File: src/rtl/pipeline_pkg.sv
// Shared definitions for the pipeline stage register: buffer state encoding
// and occupancy width.
package pipeline_pkg;

  localparam int OCC_W = 2;

  typedef enum logic [OCC_W-1:0] {
    ST_EMPTY = 2'd0,
    ST_BUSY  = 2'd1,
    ST_FULL  = 2'd2
  } state_t;

endpackage

File: src/rtl/pipe_stall_counter.sv
// Saturating event counter; sticks at all-ones instead of wrapping.
module pipe_stall_counter #(
  parameter int CNT_W = 16
) (
  input  logic             clk,
  input  logic             reset,
  input  logic             inc,
  output logic [CNT_W-1:0] count
);

  function automatic logic [CNT_W-1:0] sat_inc(input logic [CNT_W-1:0] v);
    return (&v) ? v : v + 1'b1;
  endfunction

  always_ff @(posedge clk) begin
    if (reset) begin
      count <= '0;
    end else if (inc) begin
      count <= sat_inc(count);
    end
  end

endmodule

File: src/rtl/pipeline_stage_register.sv
// Two-entry (main + skid) pipeline stage with registered in_ready, flush,
// bubble zeroing of control payload and a saturating stall counter.
module pipeline_stage_register
  import pipeline_pkg::*;
#(
  parameter int DATA_W = 32,
  parameter int CTRL_W = 8,
  parameter int CNT_W  = 16
) (
  input  logic              clk,
  input  logic              reset,
  input  logic              flush,
  input  logic              in_valid,
  output logic              in_ready,
  input  logic [DATA_W-1:0] in_data,
  input  logic [CTRL_W-1:0] in_ctrl,
  output logic              out_valid,
  input  logic              out_ready,
  output logic [DATA_W-1:0] out_data,
  output logic [CTRL_W-1:0] out_ctrl,
  output logic [OCC_W-1:0]  occupancy,
  output logic [CNT_W-1:0]  stall_cycles
);

  state_t              state_p0, state_nxt;
  logic [DATA_W-1:0]   main_data_p0, skid_data_p0;
  logic [CTRL_W-1:0]   main_ctrl_p0, skid_ctrl_p0;
  logic                in_fire, out_fire;
  logic                load_main_in, load_main_skid, load_skid;

  // Handshake outputs decode from the state register only.
  assign in_ready  = (state_p0 != ST_FULL);
  assign out_valid = (state_p0 != ST_EMPTY);
  assign occupancy = state_p0;
  assign out_data  = main_data_p0;
  assign out_ctrl  = out_valid ? main_ctrl_p0 : '0;

  assign in_fire  = in_valid & in_ready;
  assign out_fire = out_valid & out_ready;

  always_comb begin
    state_nxt      = state_p0;
    load_main_in   = 1'b0;
    load_main_skid = 1'b0;
    load_skid      = 1'b0;
    if (flush) begin
      state_nxt = ST_EMPTY;
    end else begin
      unique case (state_p0)
        ST_EMPTY: begin
          if (in_fire) begin
            state_nxt    = ST_BUSY;
            load_main_in = 1'b1;
          end
        end
        ST_BUSY: begin
          if (in_fire && !out_fire) begin
            state_nxt = ST_FULL;
            load_skid = 1'b1;
          end else if (out_fire && !in_fire) begin
            state_nxt = ST_EMPTY;
          end else if (in_fire && out_fire) begin
            load_main_in = 1'b1;
          end
        end
        ST_FULL: begin
          if (out_fire) begin
            state_nxt      = ST_BUSY;
            load_main_skid = 1'b1;
          end
        end
        default: state_nxt = ST_EMPTY;
      endcase
    end
  end

  // Stage boundary: buffer entries and state update on the rising edge.
  always_ff @(posedge clk) begin
    if (reset) begin
      state_p0     <= ST_EMPTY;
      main_data_p0 <= '0;
      main_ctrl_p0 <= '0;
      skid_data_p0 <= '0;
      skid_ctrl_p0 <= '0;
    end else begin
      state_p0 <= state_nxt;
      if (load_main_in) begin
        main_data_p0 <= in_data;
        main_ctrl_p0 <= in_ctrl;
      end else if (load_main_skid) begin
        main_data_p0 <= skid_data_p0;
        main_ctrl_p0 <= skid_ctrl_p0;
      end
      if (load_skid) begin
        skid_data_p0 <= in_data;
        skid_ctrl_p0 <= in_ctrl;
      end
    end
  end

  pipe_stall_counter #(
    .CNT_W(CNT_W)
  ) u_stall_counter (
    .clk  (clk),
    .reset(reset),
    .inc  (out_valid & ~out_ready),
    .count(stall_cycles)
  );

endmodule

File: config.mk
export PLATFORM = ihp-sg13g2
export DESIGN_NAME = pipeline_stage_register
export DESIGN_NICKNAME = d
export VERILOG_FILES = /design/src/rtl/pipeline_pkg.sv /design/src/rtl/pipe_stall_counter.sv /design/src/rtl/pipeline_stage_register.sv
export SDC_FILE = /design/constraint.sdc
export NUM_CORES = 1
export LEC_CHECK = 0
export BUFFER_PORTS_ARGS = -buffer_cell sg13g2_buf_2
export CAP_MARGIN = 20
export CORE_MARGIN = 25
export CORE_UTILIZATION = 55
export DETAILED_ROUTE_END_ITERATION = 16
export GPL_TIMING_DRIVEN = 0
export PLACE_DENSITY = 0.92
export SETUP_SLACK_MARGIN = 0.3
export SLEW_MARGIN = 15
export SYNTH_ARGS = -nofsm -noshare
export SYNTH_HDL_FRONTEND = slang
export SYNTH_SLANG_ARGS = --single-unit
File: constraint.sdc
create_clock -name clk -period 1.4 [get_ports clk]
set_input_delay 0.21 -clock clk [delete_from_list [all_inputs] [get_ports clk]]
set_output_delay 0.21 -clock clk [all_outputs]
set_load 0.03 [all_outputs]
# After elaboration in Yosys (flattened, before gate mapping)
# Cells that the tools add are included.
# classes
n_addsub	1
n_bitwise	5
n_reduce_logical	12
n_eq_ne	6
n_mux	22
# ops
cell	count
$mux 32	2
$mux 8	3
$add 16x1->16 const B	1
$reduce_and 16->1	1
$mux 1	11
$mux 2	4
$ne 2x2->1 const B	3
$pmux 2 s3	1
$reduce_bool 2->1	2
$and 1x1->1	3
$logic_and 1x1->1	3
$ne 3x3->1 const B	1
$reduce_and 3->1	1
$eq 2x1->1 const B	1
$eq 2x2->1 const B	1
$logic_not 1->1	2
$logic_not 2->1	1
$not 1->1	2
$pmux 1 s2	1
$reduce_and 2->1	1
$reduce_or 2->1	1
# word_totals
reg_bits	98

# Longest topological paths before layout
# Gate-level depths: netlist (run 1).
# logic_depth
ltp_word	9
mapped_depth	7
ltp_nobuf	5

# Modules after synthesis
# From an unflattened synthesis (run 1), not the netlist that was laid out.
# unflattened
cells_unflattened	522
area_unflattened_um2	8705.5
# modules_own_cells
module	cells_per_inst	instances	area_per_inst_um2
pipeline_stage_register	432	1	7194.1
pipe_stall_counter	90	1	1511.4

# Worst setup path after synthesis (run 1)
# No wires, ideal clock.
# synth_timing
path_kind	register -> register
from	register state_p0[1] (netlist: occupancy[1])
to	register main_ctrl_p0[0]
stages_incl_launch_ff	7
path_buffers	1
arrival_time_ns	1.059
synth_period_minus_slack_ns	1.185
required_time_ns	1.274
path_slack_ns	0.215
cell_sequence	dfrbpq_1 -> nor2b_1 -> inv_1 -> nor3_2 -> buf_1 -> a22oi_1 -> a21oi_1
# synth_via
elab_chain_cells	9
# synth_lines
element	line	text
start: declaration	pipeline_stage_register.sv:25	state_t state_p0, state_nxt;
start signal: assignment	pipeline_stage_register.sv:86	state_p0 <= state_nxt;
$ne 2x2->1 (*)	pipeline_stage_register.sv:32	assign in_ready = (state_p0 != ST_FULL);
net in_ready	pipeline_stage_register.sv:14	output logic in_ready,
$and 1x1->1 (*)	pipeline_stage_register.sv:38	assign in_fire = in_valid & in_ready;
$logic_and 1x1->1 / $logic_not 1->1 (equally long branches)	pipeline_stage_register.sv:62, pipeline_stage_register.sv:60	
$mux 1 / $logic_and 1x1->1 (equally long branches)	pipeline_stage_register.sv:62, pipeline_stage_register.sv:60	
$mux 1	pipeline_stage_register.sv:60	end else if (out_fire && !in_fire) begin
$mux 1	pipeline_stage_register.sv:57	if (in_fire && !out_fire) begin
$pmux 1 s2 (*)	pipeline_stage_register.sv:49	unique case (state_p0)
$mux 1 (*)	pipeline_stage_register.sv:46	if (flush) begin
$mux 8 / $reduce_bool 2->1 (equally long branches)	--	
end signal: assignment	pipeline_stage_register.sv:89	main_ctrl_p0 <= in_ctrl;
end signal: assignment	pipeline_stage_register.sv:92	main_ctrl_p0 <= skid_ctrl_p0;
end: declaration	pipeline_stage_register.sv:27	logic [CTRL_W-1:0] main_ctrl_p0, skid_ctrl_p0;
# Mark *: on every way through the listed nets, which the timed path passes. The rest lies on a longest branch.
# A chain may end at the register's enable or synchronous reset.

# Final worst setup path (run 1)
# layout_timing
from	register state_p0[0] (netlist: occupancy[0])
to	register main_data_p0[27] (netlist: out_data[27])
# layout_via
elab_chain_cells	9
# layout_lines
element	line	text
$ne 2x2->1 / $reduce_bool 2->1 (equally long branches)	pipeline_stage_register.sv:32, pipeline_stage_register.sv:33	
$and 1x1->1, on equally long branches	pipeline_stage_register.sv:38, pipeline_stage_register.sv:39	
$logic_and 1x1->1 / $logic_not 1->1 (equally long branches)	pipeline_stage_register.sv:62, pipeline_stage_register.sv:60	
$mux 1 / $logic_and 1x1->1 (equally long branches)	pipeline_stage_register.sv:62, pipeline_stage_register.sv:60	
$mux 1	pipeline_stage_register.sv:60	
$mux 1	pipeline_stage_register.sv:57	
$pmux 1 s2	pipeline_stage_register.sv:49	
$mux 1	pipeline_stage_register.sv:46	
$mux 32 / $reduce_bool 2->1 (equally long branches)	--	
end signal: assignment	pipeline_stage_register.sv:88	main_data_p0 <= in_data;
end signal: assignment	pipeline_stage_register.sv:91	main_data_p0 <= skid_data_p0;
end: declaration	pipeline_stage_register.sv:26	logic [DATA_W-1:0] main_data_p0, skid_data_p0;
# Several ways; a longest one is shown, not always the timed one.

==> reports/metrics.csv, run 1 <==
metric;value;unit
worst-margin pin slew;0.2514;ns
n_diodes;0;
global-route wire length before repair;33.03;mm
Starting Density;56.20;%
Yosys Warn Count;1;
most common cell after layout, fill and taps aside;buf_2;
post-route minimum period;1.278;ns
io pins;105;
clk buf depth;2;
power density over cell area;494.4;nW/um^2
Slew Viols, Final;0;
Worst path most repeated cell;buf_2;
DR pass1 iterations;5;
# setup viols final;0;
failing checks;max-fanout violations;
GRT busiest layer;Metal2;
Via density;6.225;
setup_tns;0;ns
Max Cap Viol;0;
dpl hpwl;15.87;mm
Placed Area;10250;um^2
cell breakdown of the critical path;buf_2 -> buf_2 -> nor2b_2 -> inv_2 -> nor3_2 -> buf_2 -> buf_8 -> buf_16 -> a22oi_1 -> a21oi_1;
Worst EP arrival;1.48;ns
core area;14810;um^2
antenna viol nets, final;0;
startpoint types;register;
CTS tree;built;
top-area cell type share of the netlist area;57.71;%
routed len/inst;28.62;um
Metal2 Use GR;25.86;%
register bit total from synthesis;98;
Seq/Total Area, Yosys;57.71;%
PortBufs;102;
ranking of synthesized cells by area;dfrbpq_1, a21oi_1, nand2_1, nand3_1, a22oi_1;
via count;5142;
gr usage total;9.457;%
non-filler cells, final;826;
gpl congestion;0.5104;
total gr overflow;0;
Final Total Pwr;0.005954;W
Die Wd;173;um
area leader, netlist;dfrbpq_1;
die height;173;um
R2R Setup Slk;0.12;ns
synthesis-to-layout area growth;44.72;%
reg2reg start;occupancy[0];
worst hold slack;0.05031;ns
largest net degree at the start of global routing;17;
Crit path largest cell delay;0.21;ns
# Taps;0;
Max stage delay cell, worst path;dfrbpq_2;
Syn Area/Cell;16.84;um^2
final hold viol count;0;
final instance area;12040;um^2
initial antenna violation count;0;
crit end category;register;
max-fanout violation count;1;
clk sinks;98;
H-Tree Depth;4;
Worst-path clk slew;0.04;ns
Hold WC Path Type;input port to register;
CP required;1.60;ns
Worst setup startpoint;occupancy[0];
cts bufs inserted;17;
total die area;29930;um^2
Post-Synthesis Cells;494;
total wire length;23.64;mm
# rows;32;
Remaining DRCs;0;
Worst Skew;0.006213;ns
ratio of cells with drive above 1 in the final layout;26.88;%
VDD IR max;10.19;mV
critical path type;register to register;
crit-path max FO;8;
GR Layer Usage Metal3;13.07;%
outcome;complete, but fails checks;
R2R Path End;out_data[27];
Fillers;506;
worst skew pair latency;0.34;ns
Synth cell types;26;
Worst R2R Path Depth;10;
grt Metal4 use;0.3795;%
f_max;782.8;MHz
1st-iter DRT viols;427;
buffer type at the clock tree root;buf_4;
Inst Count DP;732;
Tcrit/Tclk final;91.25;%
Synth Cell Area;8321;um^2
Leak;281.9;nW
Critical path destination;out_data[27];
relative slew slack;89.97;%
unrepaired setup endpoints after global routing;yes;
vias in the first global route;4718;
number of nets in the layout;859;
commonest non-fill, non-tap cells in the layout;buf_2, tiehi, a21oi_1;
what timing repair did:
item                       4_1_cts  5_1_grt
setup endpoints to repair       98       99
resized for setup              101       45
setup buffers                   36       27
hold buffers                     0        0
pin swaps                       24       40
cell families after synthesis:
kind of cell | synth area share [%]
and+or+nand+nor | 20.17
other | 0.08724
muxes | 1.090
buffers and inverters | 4.471
AOI/OAI and AO/OA | 16.47
DFF | 57.71
state kept, by name, indices dropped and copies added (netlist names):
signal and count:
u_stall_counter.count 16, out_data 32, skid_ctrl_p0 8, skid_data_p0 32
occupancy 2, main_ctrl_p0 8
stage by stage:
step,util [%],setup slack (ns)
floorplan,-,0.2743
global placement,67.34,0.1452
detailed placement,69.25,-0.1873
CTS,78.03,0.1727
global route,81.34,0.05489
finish,81.34,0.1225
how the worst min path moves through the flow:
stage                     slack, ns               to       startpoint  cells past startpoint
after detailed placement       0.29  skid_ctrl_p0[7]  skid_ctrl_p0[7]                      2
after global routing           0.03  skid_data_p0[4]       in_data[4]                      3
final                          0.05  skid_data_p0[1]       in_data[1]                      3
after CTS                      0.04     occupancy[0]            flush                      2
after global placement         0.29  skid_data_p0[3]  skid_data_p0[3]                      2
after floorplan                0.27     occupancy[0]            flush                      1
synthesized netlist by cell type (all sizes together):
cell,count
nand4,8
or2,1
nand2b,2
mux2,5
nand2,84
nor2,14
nor4,2
a21oi,93
tiehi,1
buf,41
a22oi,40
o21ai,7
dfrbpq,98
and3,4
and4,3
nor3,9
nor2b,9
nand3,50
inv,11
a221oi,2
and2,9
or3,1
critical path, delay by kind of cell, from the launching register on:
| kind | cells | cell delay, ns |
|---|---|---|
| AO/OA/AOI/OAI | 2 | 0.21 |
| flip-flops | 1 | 0.21 |
| AND/OR/NAND/NOR | 2 | 0.19 |
| buffers and inverters | 6 | 0.52 |
cell type report:
type                       count  area, um^2  area share [%]
buffer                        41       464.5           3.857
clock buffer                  17       391.9           3.254
clock inverter                14       76.20          0.6328
inverter                      11       67.13          0.5575
multi-input combinational    343        3215           26.70
sequential                    98        4826           40.08
tie                           98       711.2           5.906
timing repair buffer         204        2290           19.01
report_power, final:
part           switching, W  internal (W)  total (W)
clock network      0.000741      0.000893    0.00163
registers         0.0000231       0.00386    0.00389
logic              0.000260      0.000171   0.000432
total               0.00102       0.00493    0.00595
layer usage:
layer | wire [um] | vias up
Metal5 | 32 | -
Metal4 | 2093 | 8
Metal3 | 9002 | 339
Metal2 | 12510 | 2411
Metal1 | - | 2384
(Power assumes the default switching activity.)
==> inputs of run 2 (changes only) <==
Settings changed: RECOVER_POWER set to 25.
==> run 2 against run 1 <==
  * The run still ends with max-fanout violations unresolved
  * Sequential power about the same
  * Die area unchanged
  * Wire length down 0.34%
  * Register-to-register slack about the same
  * Clock skew about the same
  * Cell count unchanged
  * Utilization down 0.47 points
  * Design area down 0.57%
  * Setup slack better by 0.0086 ns
  * Largest cell class unchanged
==> reports/metrics.csv, run 2 (synthesized netlist as in run 1, its figures left out) <==
metric;value;unit
cts bufs inserted;17;
power density over cell area;496.5;nW/um^2
unrepaired setup endpoints after global routing;yes;
Final Util;80.87;%
relative slew slack;90.32;%
total wire length;23.56;mm
Leak;279.8;nW
Tcrit/Tclk final;90.64;%
Worst EP arrival;1.47;ns
CP required;1.60;ns
Seq. cell area;4826;um^2
total gr overflow;0;
clk sinks;98;
# setup viols final;0;
post-route minimum period;1.269;ns
die height;173;um
most common cell after layout, fill and taps aside;buf_1;
critical path type;register to register;
outcome;complete, but fails checks;
crit end category;register;
routed len/inst;28.52;um
PortBufs;102;
total die area;29930;um^2
number of nets in the layout;859;
multi-input logic area;3215;um^2
synthesis-to-layout area growth;43.89;%
Slew Viols, Final;0;
fin worst setup slack;0.1311;ns
Worst-path clk slew;0.04;ns
gr usage total;9.457;%
Max Cap Viol;0;
worst skew pair latency;0.34;ns
H-Tree Depth;4;
f_max;788.1;MHz
io pins;105;
startpoint types;register;
Remaining DRCs;0;
CTS tree;built;
VDD IR max;10.23;mV
dpl hpwl;15.87;mm
final hold viol count;0;
largest net degree at the start of global routing;17;
crit-path max FO;4;
Starting Density;56.20;%
R2R Setup Slk;0.13;ns
# rows;32;
dpl ws;-0.1873;ns
Hold WC Path Type;input port to register;
gpl congestion;0.5104;
Die Wd;173;um
buffer type at the clock tree root;buf_4;
n_diodes;0;
commonest non-fill, non-tap cells in the layout;buf_1, tiehi, a21oi_1;
core area;14810;um^2
1st-iter DRT viols;424;
antenna viol nets, final;0;
via count;5124;
max-fanout violation count;1;
# Taps;0;
clk buf depth;2;
Worst Skew;0.005788;ns
worst-margin pin slew;0.2428;ns
Hold Buf Count CTS;0;
global-route wire length before repair;33.03;mm
ratio of cells with drive above 1 in the final layout;22.28;%
DR pass1 iterations;5;
vias in the first global route;4718;
initial antenna violation count;0;
failing checks;max-fanout violations;
Via density;6.203;
Fillers;530;
## run 2: cell count changes in the layout (fill, tap and decap cells not counted)
cell   change
buf_1     +38
buf_2     -38
## run 2: power by group
group	internal [W]	switching [W]	total, W
Sequential	0.00386	0.0000224	0.00389
Clock	0.000894	0.000742	0.00164
Combinational	0.000163	0.000260	0.000423
## run 2: routing by layer
metal | vias up | routed length [um] | track usage, %
Metal5 | - | 8 | 0
Metal4 | 2 | 2217 | 0.3795
Metal3 | 355 | 9004 | 13.07
Metal2 | 2387 | 12330 | 25.86
Metal1 | 2380 | - | -
## run 2: cell type report
type	count	area share [%]
repair buffers	204	18.55
inverters	11	0.5607
plain buffers	41	3.879
tie cells	98	5.940
flip-flops and latches	98	40.31
clock inverters	14	0.6365
multi-input cells	343	26.85
clock buffers	17	3.273
## run 2: repair_timing
action                                 CTS  global route
setup endpoints to repair               98            99
endpoints found under the hold margin    0             0
resized for setup                      101            45
setup buffers                           36            27
pin swaps                               24            40
## run 2: final timing paths
| path | cells after the start | startpoint | end |
|---|---|---|---|
| min reg2reg | 2 | out_data[1] | out_data[1] |
| max | 11 | occupancy[0] | occupancy[0] |
| min | 3 | in_data[11] | skid_data_p0[11] |
| max reg2reg | 11 | occupancy[0] | occupancy[0] |
## run 2: through the flow
stage	cells	power, W	hold WS, ns	instance area (um^2)	TNS [ns]
finish	826	0.005945	0.05037	11970	0
global route	826	0.006113	0.02746	11970	0
CTS	799	0.005915	0.03663	11550	0
detailed placement	732	0.004258	0.2932	10250	-7.981
global placement	693	0.004225	0.2871	9970	0
floorplan	591	0.004102	0.2687	9045	0
## run 2: worst max-delay path, stage by stage (launching register included)
cell,delay (ns)
dfrbpq_2,0.21
buf_1,0.10
nand2b_2,0.09
buf_1,0.09
buf_1,0.08
buf_1,0.08
buf_1,0.07
buf_1,0.07
buf_1,0.06
o21ai_1,0.10
a21oi_1,0.09
nor3_1,0.11
==> inputs of run 3 (changes only) <==
Settings changed: CORE_UTILIZATION 55 to 59, PLACE_DENSITY 0.92 to 0.95.
Clock period 1.4 ns to 1.48 ns, I/O delays scaled along.
==> run 3 against run 2 <==
  * The run still ends with max-fanout violations unresolved
  * Sequential power is 5.4% lower
  * Hold slack better by 0.0055 ns
  * Register-to-register slack better by 0.03 ns
  * Fmax is 3.6% lower
  * Clock power is 3% lower
  * Global-route usage is 0.76 points higher
  * Non-clock buffer count is 25 lower
  * Sequential cell count stayed put
  * Design area hardly changed
  * Via count is 3.4% higher
  * Critical endpoint is now skid_data_p0[17]
  * Highest routed layer unchanged
==> reports/metrics.csv, run 3 (synthesized netlist as in run 1, its figures left out) <==
metric;value;unit
crit end category;register;
post-route minimum period;1.317;ns
number of nets in the layout;834;
gpl congestion;0.5303;
fin worst setup slack;0.1632;ns
# rows;31;
Via density;6.614;
most common cell after layout, fill and taps aside;tiehi;
routed len/inst;32.42;um
Int Power;0.004674;W
unrepaired setup endpoints after global routing;yes;
total wire length;25.97;mm
Remaining DRCs;0;
Worst-path clk slew;0.04;ns
gr usage total;10.22;%
core area;13840;um^2
crit-path max FO;8;
H-Tree Depth;4;
# Taps;0;
startpoint types;register;
final instance area;11970;um^2
total gr overflow;0;
CP required;1.67;ns
switching power;0.001034;W
failing checks;max-fanout violations;
outcome;complete, but fails checks;
register share of total power;64.4;%
relative slew slack;90.63;%
largest net degree at the start of global routing;17;
Placed Area;10240;um^2
via count;5298;
multi-input logic area;3290;um^2
Inst Count DP;732;
non-filler cells, final;801;
worst skew pair latency;0.34;ns
Max Cap Viol;0;
initial antenna violation count;0;
critical path type;register to register;
VDD IR max;7.107;mV
total die area;28480;um^2
cts bufs inserted;17;
Slew Viols, Final;0;
global-route wire length before repair;32.67;mm
commonest non-fill, non-tap cells in the layout;tiehi, dfrbpq_1, buf_1;
antenna viol nets, final;0;
buffer type at the clock tree root;buf_4;
power density over cell area;476.9;nW/um^2
Starting Density;60.14;%
Sw Share;18.11;%
clk buf depth;2;
Worst Skew;0.004398;ns
Hold WC Path Type;input port to register;
Fillers;432;
synthesis-to-layout area growth;43.83;%
worst-margin pin slew;0.2349;ns
routed wl Metal3;9.750;mm
Die Wd;168.8;um
Final Util;86.49;%
PortBufs;102;
Tcrit/Tclk final;88.98;%
ratio of cells with drive above 1 in the final layout;23.60;%
clk sinks;98;
setup_tns;0;ns
Metal2 WL;12.88;mm
dpl ws;-0.1531;ns
clock power share;27.9;%
WL Metal4;3.274;mm
CTS tree;built;
1st-iter DRT viols;574;
Hold Buf Count CTS;0;
die height;168.8;um
max-fanout violation count;1;
n_diodes;0;
dpl hpwl;15.83;mm
io pins;105;
Leak;225.8;nW
f_max;759.4;MHz
final hold viol count;0;
vias in the first global route;4581;
DR pass1 iterations;5;
Comb power frac;7.6;%
# setup viols final;0;
Seq. cell area;4810;um^2
Worst EP arrival;1.51;ns
==> run 3: worst max-delay path: stages (launching register included) <==
cell	delay (ns)
dfrbpq_1	0.23
buf_2	0.11
buf_8	0.07
nand2b_2	0.12
nor3_2	0.14
buf_8	0.12
buf_8	0.08
buf_8	0.08
nand2_1	0.08
a21oi_1	0.13
==> run 3: what timing repair did <==
item                       in CTS  in global routing
hold endpoints to repair        0                  0
setup endpoints to repair      89                 91
pin swaps                       7                 32
setup buffers                  19                 19
resized for setup              55                116
==> run 3: per-layer routing <==
layer   part of all wire (%)  GRT usage, %  vias up
Metal5                  0.22             0        -
Metal4                    13        0.3949        9
Metal3                    38         13.44      433
Metal2                    50         28.89     2516
Metal1                     -             -     2340
==> run 3: final timing paths <==
kind | start | end | slack [ns] | cells after the start
worst max-delay path | occupancy[1] | skid_data_p0[17] | 0.16 | 9
worst min-delay path | in_data[9] | skid_data_p0[9] | 0.06 | 3
worst max register to register | occupancy[1] | skid_data_p0[17] | 0.16 | 9
worst min register to register | skid_data_p0[26] | skid_data_p0[26] | 0.30 | 2
==> run 3: area by class of cell <==
type | count | share of cell area (%)
inverters | 11 | 0.5306
clock inverters | 14 | 0.6367
flip-flops and latches | 98 | 40.19
repair buffers | 179 | 16.68
tie cells | 98 | 5.943
plain buffers | 41 | 5.261
clock buffers | 17 | 3.275
multi-input cells | 343 | 27.49
==> run 3: power by group through the flow <==
stage	registers, W	clock network [W]	logic, W
floorplan	0.00375	0	0.000131
global placement	0.00371	0	0.000283
detailed placement	0.00372	0	0.000310
CTS	0.00368	0.00155	0.000339
global route	0.00368	0.00170	0.000465
finish	0.00368	0.00159	0.000436
==> run 3: metrics by stage <==
step / power [W] / hold WS [ns]
3_5_place_dp: 0.004026 / 0.2891
6_report: 0.005707 / 0.05584
4_1_cts: 0.005564 / 0.03275
5_1_grt: 0.005844 / 0.02532
2_1_floorplan: 0.003879 / 0.2787
3_3_place_gp: 0.003995 / 0.2871
